===== src/rtl/rob_pkg.sv =====
// rtl/rob_pkg.sv - shared types and default widths for the AR tag allocator.
package rob_pkg;

  localparam int DEF_ID_WIDTH   = 4;
  localparam int DEF_ADDR_WIDTH = 32;
  localparam int DEF_LEN_WIDTH  = 8;
  localparam int DEF_TAG_WIDTH  = 4;
  localparam int NUM_TAGS       = 2 ** DEF_TAG_WIDTH;

  typedef struct packed {
    logic [DEF_ID_WIDTH-1:0]   id;
    logic [DEF_ADDR_WIDTH-1:0] addr;
    logic [DEF_LEN_WIDTH-1:0]  len;
  } ar_req_t;

  typedef struct packed {
    logic [DEF_ID_WIDTH-1:0]  id;
    logic [DEF_LEN_WIDTH-1:0] len;
  } tag_entry_t;

endpackage


===== src/rtl/tag_free_pool.sv =====
// rtl/tag_free_pool.sv - busy vector, lowest-free-tag encoder, release checking and in-use count.
module tag_free_pool
  import rob_pkg::*;
#(
  parameter int TAG_WIDTH = DEF_TAG_WIDTH
) (
  input  logic                 clk,
  input  logic                 rst,
  input  logic                 i_alloc,
  input  logic                 i_rel_valid,
  input  logic [TAG_WIDTH-1:0] i_rel_tag,
  output logic                 o_tag_avail,
  output logic [TAG_WIDTH-1:0] o_free_tag,
  output logic [TAG_WIDTH:0]   o_busy_cnt,
  output logic                 o_err_rel
);

  localparam int NTAGS = 2 ** TAG_WIDTH;

  logic [NTAGS-1:0]     r_busy;
  logic [TAG_WIDTH:0]   r_busy_cnt;
  logic                 r_err_rel;
  logic [TAG_WIDTH-1:0] w_free_tag;
  logic                 w_rel_ok;

  // Scan downward so the last hit, and thus the winner, is the lowest free index.
  always_comb begin
    w_free_tag = '0;
    for (int i = NTAGS - 1; i >= 0; i--) begin
      if (!r_busy[i]) w_free_tag = TAG_WIDTH'(i);
    end
  end

  assign w_rel_ok = i_rel_valid & r_busy[i_rel_tag];

  always_ff @(posedge clk or posedge rst) begin
    if (rst) begin
      r_busy     <= '0;
      r_busy_cnt <= '0;
      r_err_rel  <= 1'b0;
    end else begin
      if (w_rel_ok) r_busy[i_rel_tag] <= 1'b0;
      if (i_alloc)  r_busy[w_free_tag] <= 1'b1;
      r_busy_cnt <= r_busy_cnt + (TAG_WIDTH+1)'(i_alloc) - (TAG_WIDTH+1)'(w_rel_ok);
      if (i_rel_valid && !r_busy[i_rel_tag]) r_err_rel <= 1'b1;
    end
  end

  assign o_tag_avail = ~&r_busy;
  assign o_free_tag  = w_free_tag;
  assign o_busy_cnt  = r_busy_cnt;
  assign o_err_rel   = r_err_rel;

endmodule


===== src/rtl/ar_tag_allocator.sv =====
// rtl/ar_tag_allocator.sv - buffers AR requests, renames their IDs to free ROB tags, records ID/LEN per tag.
module ar_tag_allocator
  import rob_pkg::*;
#(
  parameter int ID_WIDTH   = DEF_ID_WIDTH,
  parameter int ADDR_WIDTH = DEF_ADDR_WIDTH,
  parameter int LEN_WIDTH  = DEF_LEN_WIDTH,
  parameter int TAG_WIDTH  = DEF_TAG_WIDTH,
  parameter int DEPTH      = 4
) (
  input  logic                  clk,
  input  logic                  rst,
  input  logic                  ar_in_valid,
  output logic                  ar_in_ready,
  input  logic [ID_WIDTH-1:0]   ar_in_id,
  input  logic [ADDR_WIDTH-1:0] ar_in_addr,
  input  logic [LEN_WIDTH-1:0]  ar_in_len,
  output logic                  ar_out_valid,
  input  logic                  ar_out_ready,
  output logic [TAG_WIDTH-1:0]  ar_out_id,
  output logic [ADDR_WIDTH-1:0] ar_out_addr,
  output logic [LEN_WIDTH-1:0]  ar_out_len,
  output logic                  alloc_valid,
  output logic [TAG_WIDTH-1:0]  alloc_tag,
  output logic [ID_WIDTH-1:0]   alloc_id,
  input  logic                  rel_valid,
  input  logic [TAG_WIDTH-1:0]  rel_tag,
  input  logic [TAG_WIDTH-1:0]  lk_tag,
  output logic [ID_WIDTH-1:0]   lk_id,
  output logic [LEN_WIDTH-1:0]  lk_len,
  output logic [TAG_WIDTH:0]    busy_cnt,
  output logic                  err_rel
);

  localparam int NTAGS = 2 ** TAG_WIDTH;
  localparam int PW    = $clog2(DEPTH);
  localparam int CW    = $clog2(DEPTH + 1);

  ar_req_t              r_fifo [DEPTH];
  logic [PW-1:0]        r_wr_ptr, r_rd_ptr;
  logic [CW-1:0]        r_count;
  tag_entry_t           r_table [NTAGS];
  logic                 r_out_valid;
  logic [TAG_WIDTH-1:0] r_out_tag;
  logic [ADDR_WIDTH-1:0] r_out_addr;
  logic [LEN_WIDTH-1:0] r_out_len;
  logic                 r_alloc_valid;
  logic [TAG_WIDTH-1:0] r_alloc_tag;
  logic [ID_WIDTH-1:0]  r_alloc_id;

  ar_req_t              w_head;
  logic                 w_push, w_load, w_full, w_tag_avail;
  logic [TAG_WIDTH-1:0] w_free_tag;

  assign w_head      = r_fifo[r_rd_ptr];
  assign w_full      = (r_count == CW'(DEPTH));
  assign ar_in_ready = ~w_full;
  assign w_push      = ar_in_valid & ~w_full;
  assign w_load      = (r_count != '0) & w_tag_avail & (~r_out_valid | ar_out_ready);

  tag_free_pool #(.TAG_WIDTH(TAG_WIDTH)) u_pool (
    .clk         (clk),
    .rst         (rst),
    .i_alloc     (w_load),
    .i_rel_valid (rel_valid),
    .i_rel_tag   (rel_tag),
    .o_tag_avail (w_tag_avail),
    .o_free_tag  (w_free_tag),
    .o_busy_cnt  (busy_cnt),
    .o_err_rel   (err_rel)
  );

  always_ff @(posedge clk or posedge rst) begin
    if (rst) begin
      r_wr_ptr <= '0;
      r_rd_ptr <= '0;
      r_count  <= '0;
    end else begin
      if (w_push) r_wr_ptr <= (r_wr_ptr == PW'(DEPTH - 1)) ? '0 : r_wr_ptr + 1'b1;
      if (w_load) r_rd_ptr <= (r_rd_ptr == PW'(DEPTH - 1)) ? '0 : r_rd_ptr + 1'b1;
      r_count <= r_count + CW'(w_push) - CW'(w_load);
    end
  end

  // Payload storage carries no reset; validity lives in the pointers and busy bits.
  always_ff @(posedge clk) begin
    if (w_push) r_fifo[r_wr_ptr] <= '{id: ar_in_id, addr: ar_in_addr, len: ar_in_len};
    if (w_load) r_table[w_free_tag] <= '{id: w_head.id, len: w_head.len};
  end

  always_ff @(posedge clk or posedge rst) begin
    if (rst) begin
      r_out_valid   <= 1'b0;
      r_out_tag     <= '0;
      r_out_addr    <= '0;
      r_out_len     <= '0;
      r_alloc_valid <= 1'b0;
      r_alloc_tag   <= '0;
      r_alloc_id    <= '0;
    end else begin
      r_alloc_valid <= w_load;
      if (w_load) begin
        r_out_valid <= 1'b1;
        r_out_tag   <= w_free_tag;
        r_out_addr  <= w_head.addr;
        r_out_len   <= w_head.len;
        r_alloc_tag <= w_free_tag;
        r_alloc_id  <= w_head.id;
      end else if (ar_out_ready) begin
        r_out_valid <= 1'b0;
      end
    end
  end

  assign ar_out_valid = r_out_valid;
  assign ar_out_id    = r_out_tag;
  assign ar_out_addr  = r_out_addr;
  assign ar_out_len   = r_out_len;
  assign alloc_valid  = r_alloc_valid;
  assign alloc_tag    = r_alloc_tag;
  assign alloc_id     = r_alloc_id;
  assign lk_id        = r_table[lk_tag].id;
  assign lk_len       = r_table[lk_tag].len;

endmodule


===== config.mk =====
export PLATFORM = asap7
export DESIGN_NAME = ar_tag_allocator
export DESIGN_NICKNAME = d
export VERILOG_FILES = /design/src/rtl/rob_pkg.sv /design/src/rtl/tag_free_pool.sv /design/src/rtl/ar_tag_allocator.sv
export SDC_FILE = /design/constraint.sdc
export NUM_CORES = 1
export LEC_CHECK = 0
export BUFFER_PORTS_ARGS = -buffer_cell BUFx3_ASAP7_75t_R
export CAP_MARGIN = 20
export CORE_UTILIZATION = 56
export CORNER = TC
export CTS_CLUSTER_SIZE = 25
export DETAILED_ROUTE_END_ITERATION = 16
export HOLD_SLACK_MARGIN = 12.0
export PLACE_DENSITY_LB_ADDON = 0.12
export SYNTH_ARGS = -nofsm -noshare
export SYNTH_HDL_FRONTEND = slang
export SYNTH_SLANG_ARGS = --single-unit

===== constraint.sdc =====
# times in ps, capacitances in fF
create_clock -name clk -period 487 [get_ports clk]
set_input_delay 48.7 -clock clk [delete_from_list [all_inputs] [get_ports clk]]
set_output_delay 48.7 -clock clk [all_outputs]
set_load 2 [all_outputs]

==> results.yml, run 1 <==
outcome:
  status: "finished, final reports clean"
global_route:
  grt_first_pass_wirelength_mm: 11.1
  grt-ovfl-total: 0
  grt_use_total: 0.129
  grt_max_degree: 130
  grt_pass1_vias: 20300
placed_design:
  place_congestion: 0.635
  dpl.hpwl_mm: 4.67
  dpl.cell_count: 2649
  numPortBuffers: 129
  place_worst_setup_slack_ps: 65.2
power_and_ir_drop:
  power_frac_clock: 0.128
  switching_share: 0.383
  p_leak_nw: 276
  powerDensity_nw_per_um2: 18900
  ir_worst_vdd_v: 0.00885
  p_sw_mw: 2.53
  p_int_mw: 4.07
  p_comb_frac: 0.496
  power_frac_seq: 0.376
setup_path:
  reg2regPathDepth: 11
  r2r_slack_ps: 59
  critPathCaptureType: "output port"
  crit_path_start_kind: "primary input"
  worstSetupEndpoint: "lk_id[2]"
  cpPeakStageDelay_ps: 90
  critical_path.top_delay_family: "buffers and inverters"
  arrival_ps: 382
  cpMaxStageDelayCell: "INVx1"
  r2r-start: "u_pool.r_busy[2]"
  cp_num_buf_inv: 3
  rr_endpoint: "u_pool.o_busy_cnt[4]"
  crit_fanout: 36
  crit_cells: 7
  startpoint: "lk_tag[0]"
  path_class: "primary input to output port"
  worstPathRequired_ps: 438
  cp_cell_sequence: "BUFx3, INVx1, OA211x2, OR3x1, OA211x2, AO21x1, BUFx3"
final_layout:
  multi_input_area_um2: 148
  stdcell_count: 2886
  antenna_cells: 0
  layout_common_cells: "368 x DFFHQNx1, 298 x INVx1, 275 x AO21x1"
  seq_area_um2: 137
  fin_util: 0.629
  fill_cells: 2896
  drive_gt1_frac: 0.320
  final_nets: 2754
  layout_commonest_cell: "DFFHQNx1"
  syn_to_final_growth_pct: 11.2
drt:
  drtAntennaViolNets: 0
  drc: 0
  vias_per_cell: 7.99
  totalWireLength_mm: 7.33
  drtPass1Iterations: 4
  drt-m2-wl_mm: 2.67
  routed-via-count: 23100
  dr_wl_m3_mm: 3.66
  m4WireLength_um: 820
  wl_per_cell_um: 2.54
  first_iter_violations: 770
sta:
  hold_viol: 0
  period_needed_ps: 431
  period_share: 0.885
  setup_viol: 0
  rsz0062_at_grt: "no"
  worst_pin_slew_ps: 252
  finClkSkew_ps: 11.5
  relSlewSlack: 0.212
  setup_slack_ps: 55.9
  setup_tns_ps: 0
  slew_violations: 0
  clock.fmax_mhz: 2320
floorplan:
  io-pin-count: 130
  chipHeight_um: 25.7
  dieArea_um2: 660
  initial_core_util: 0.566
  die-width_um: 25.7
  rows: 87
  coreArea_um2: 556
logic_synthesis:
  synth_area_leader_cell: "DFFHQNx1"
  syn_area_um2: 314
  ys_ff_latch: 447
  async_flop_share: 0.177
  yosys_most_used_dff: "DFFHQNx1"
  synth_warnings: 1
  yosysSeqAreaShare: 0.437
  synth_cells: 2423
  synth.area.top_cells: "DFFHQNx1 34%, DFFASRHQNx1 9.5%, AO21x1 7.7%"
  postSynthAreaPerCell_um2: 0.130
  yosys.cell_types.count: 34
  yosysTopAreaCellShare: 0.341
clock_network:
  clk_pin_slew_ps: 21
  ctsLongestPathBuffers: 3
  cts.sinks: 447
  ctsResizeCount: 0
  numCtsBuffers: 25
  insertion_delay_ps: 98
  cts_setup_buffers: 0
  cts_max_level: 1
  cts_tree: "done"
  clock-root-buffer: "BUFx8"
hold_path:
  hold_path_class: "primary input to asynchronous set/reset pin"
flow_run:
  maxCapViolCount: 0
## power groups by stage
| stage | clock, mW | sequential [mW] | combinational [mW] |
|---|---|---|---|
| after detailed placement | 0 | 2.52 | 3.14 |
| after global routing | 0.879 | 2.51 | 3.40 |
| final | 0.848 | 2.48 | 3.27 |
| after CTS | 0.850 | 2.48 | 3.24 |
| after global placement | 0 | 2.51 | 3.12 |
| after floorplan | 0 | 2.48 | 2.66 |
## state kept, by name, summed over array words and instances (netlist names)
signal and flops:
r_table 192, r_fifo 176, ar_out_addr 32, u_pool.r_busy 16, ar_out_len 8, u_pool.o_busy_cnt 5
alloc_id 4, alloc_tag 4, r_count 3, r_rd_ptr 2, r_wr_ptr 2, alloc_valid 1
ar_out_valid 1, u_pool.o_err_rel 1
## per-layer routing
metal | part of all wire | vias up | track usage
M6 | 0 | 4 | 0
M1 | - | 8631 | -
M4 | 0.11 | 183 | 0.0308
M5 | 0.025 | 6 | 0.0235
M7 | 0.00027 | - | 0
M2 | 0.36 | 12700 | 0.303
M3 | 0.50 | 1521 | 0.269
## tightest hold or removal path, cell delays in order
cell	delay, ps
BUFx2	15
BUFx3	16
INVx2	84
## synth_stat cells (all sizes together), types with 2 or more instances
cell,number
AO21,276
DFFASRHQN,79
OR2,32
OR3,73
NOR2,211
OA211,170
AND2,11
FA,2
DFFHQN,368
AND3,19
AOI21,79
OA21,181
NAND2,176
AOI22,4
OR5,2
AO211,38
BUF,209
OR4,70
OAI21,22
XNOR2,11
INV,300
AND4,82
NAND3,2
## layout make-up
| class | instances | area share |
|---|---|---|
| inverter | 300 | 0.0376 |
| tie | 79 | 0.00989 |
| tap | 174 | 0.0145 |
| multi-input combinational | 1466 | 0.424 |
| clock inverter | 3 | 0.00138 |
| timing repair buffer | 376 | 0.0888 |
| clock buffer | 41 | 0.0306 |
| sequential | 447 | 0.393 |
## how the worst min path moves through the flow
stage / cells past startpoint / to / slack, ps / startpoint
6_report: 3 / ar_out_addr[17] / 18 / rst
5_1_grt: 6 / u_pool.o_err_rel / 15 / rel_valid
4_1_cts: 4 / r_fifo[3][10] / 12 / ar_in_addr[2]
3_5_place_dp: 1 / r_table[2][4] / 53 / r_table[2][4]
3_3_place_gp: 1 / r_table[2][3] / 53 / r_table[2][3]
2_1_floorplan: 1 / r_table[2][0] / 52 / r_table[2][0]
## cells by family after synthesis
kind of cell | Yosys count | share of synthesized area
buffers and inverters | 509 | 0.0913
DFF | 447 | 0.437
xor gates and xnor gates | 12 | 0.00612
adders and majority gates | 2 | 0.00130
AOI/OAI and AO/OA | 773 | 0.268
other | 1 | 0.000139
and+or+nand+nor | 679 | 0.197
## timing repair
item,4_1_cts,5_1_grt
setup endpoints to repair,0,0
hold buffers,191,1
hold endpoints to repair,210,3
## through the flow
stage                     instance area, um2  hold WS (ps)  total power [mW]
after floorplan                          318          51.6              5.14
after global placement                   324          52.9              5.63
after detailed placement                 324          53.2              5.66
after CTS                                349          12.4              6.57
after global routing                     349          15.3              6.78
final                                    349          18.3              6.60
(Power assumes the default switching activity.)
==> run 2, diff against run 1 <==
- PLACE_DENSITY_LB_ADDON: 0.12 -> 0.15
==> results.yml, run 2 (same netlist as run 1, synthesis figures left out) <==
drt:
  drtPass1Iterations: 5
  m4WireLength_um: 682
  totalWireLength_mm: 7.10
  routed-via-count: 22600
  wl_per_cell_um: 2.47
  drtAntennaViolNets: 0
  drt-m2-wl_mm: 2.66
  vias_per_cell: 7.86
  drc: 0
  first_iter_violations: 537
  dr_wl_m3_mm: 3.57
floorplan:
  initial_core_util: 0.566
  die-width_um: 25.7
  coreArea_um2: 556
  dieArea_um2: 660
  rows: 87
  io-pin-count: 130
  chipHeight_um: 25.7
final_layout:
  syn_to_final_growth_pct: 10.8
  final_nets: 2747
  drive_gt1_frac: 0.319
  layout_commonest_cell: "DFFHQNx1"
  layout_common_cells: "368 x DFFHQNx1, 298 x INVx1, 275 x AO21x1"
  antenna_cells: 0
  largest_register_ffs: 192
  fill_cells: 2909
  top_register: "r_table"
sta:
  rsz0062_at_grt: "no"
  hold_viol: 0
  setup_tns_ps: 0
  finClkSkew_ps: 12.2
  setup_viol: 0
  clock.fmax_mhz: 2090
  period_share: 0.985
  relSlewSlack: 0.173
  slew_violations: 0
  worst_hold_slack_ps: 17.2
  period_needed_ps: 479
  worst_pin_slew_ps: 265
  setup_slack_ps: 7.53
clock_network:
  insertion_delay_ps: 101
  cts_max_level: 1
  clock-root-buffer: "BUFx8"
  cts_tree: "done"
  ctsLongestPathBuffers: 3
  numCtsBuffers: 25
  clk_pin_slew_ps: 17
  cts.sinks: 447
  ctsResizeCount: 0
setup_path:
  crit_path_start_kind: "flip-flop"
  crit_fanout: 48
  cpMostUsedCell: "BUFx3"
  worstPathRequired_ps: 572
  critPathCaptureType: "flip-flop"
  cpMaxStageDelayCell: "DFFASRHQNx1"
  arrival_ps: 564
  critical_path.top_delay_family: "buffers and inverters"
  cp_cell_sequence: "OR4x2, OR2x2, OAI21x1, BUFx3, INVx2, BUFx3, OA21x2"
  path_class: "flip-flop to flip-flop"
  cp_num_buf_inv: 3
  cpPeakStageDelay_ps: 85
placed_design:
  place_worst_setup_slack_ps: 31.5
  numPortBuffers: 129
  dpl.hpwl_mm: 4.50
  place_congestion: 0.595
power_and_ir_drop:
  power_frac_seq: 0.378
  p_sw_mw: 2.50
  p_leak_nw: 274
  switching_share: 0.382
  p_int_mw: 4.04
  power_frac_clock: 0.126
  powerDensity_nw_per_um2: 18800
  p_comb_frac: 0.495
  ir_worst_vdd_v: 0.00782
hold_path:
  hold_path_class: "primary input to flip-flop"
global_route:
  grt_pass1_vias: 20500
  grt_max_degree: 105
  grt_first_pass_wirelength_mm: 11.0
  grt_use_total: 0.127
  grt-ovfl-total: 0
outcome:
  status: "finished, final reports clean"
flow_run:
  maxCapViolCount: 0
## run 2: cell types whose count changed in the layout (fill, tap and decap cells not counted), sizes merged
cell,previous run,this run
BUF,417,412
## run 2: final timing paths
check,startpoint,end,slack [ps],depth (start not counted)
worst max-delay path,u_pool.r_busy[3],ar_out_addr[12],8,7
worst min-delay path,rel_valid,u_pool.o_err_rel,17,6
worst max register to register,u_pool.r_busy[3],ar_out_addr[12],8,7
worst min register to register,r_table[2][4],r_table[2][4],53,1
max in group asynchronous,rst,ar_out_addr[24],417,5
min in group asynchronous,rst,ar_out_addr[0],25,5
## run 2: repair_timing
action                    in CTS  in global routing
hold buffers                 192                  0
setup buffers                  0                  0
hold endpoints to repair     268                  0
## run 2: area by class of cell
| class | count | area, um2 | share of cell area |
|---|---|---|---|
| clock buffers | 43 | 10.3 | 0.0297 |
| clock inverters | 3 | 0.569 | 0.00163 |
| inverters | 300 | 13.2 | 0.0377 |
| multi-input cells | 1466 | 148 | 0.426 |
| flip-flops and latches | 447 | 137 | 0.394 |
| well taps | 174 | 5.07 | 0.0146 |
| tie cells | 79 | 3.46 | 0.00992 |
| repair buffers | 369 | 30.3 | 0.0868 |
## run 2: per-stage QoR
step / cells / instance area [um2] / power, mW / util
finish: 2881 / 348 / 6.54 / 0.627
global route: 2881 / 348 / 6.74 / 0.627
CTS: 2881 / 348 / 6.52 / 0.627
detailed placement: 2643 / 324 / 5.63 / 0.582
global placement: 2643 / 324 / 5.59 / 0.582
floorplan: 2501 / 318 / 5.14 / -
## run 2: metal layers
metal | GRT usage | vias up | part of all wire
M7 | 0 | - | 0
M6 | 0 | 0 | 0
M5 | 0.0226 | 0 | 0.027
M4 | 0.0229 | 152 | 0.096
M3 | 0.268 | 1388 | 0.50
M2 | 0.300 | 12500 | 0.37
M1 | - | 8620 | -
## run 2: worst min-delay path, cell delays in order
cell and delay [ps]:
BUFx2 15, BUFx3 17, BUFx2 17, INVx1 7, BUFx2 17, OAI21x1 8
## run 2: power by group through the flow
stage | clock, mW | combinational (mW) | sequential [mW]
floorplan | 0 | 2.66 | 2.48
global placement | 0 | 3.08 | 2.51
detailed placement | 0 | 3.11 | 2.52
CTS | 0.827 | 3.21 | 2.48
global route | 0.856 | 3.38 | 2.51
finish | 0.827 | 3.24 | 2.48
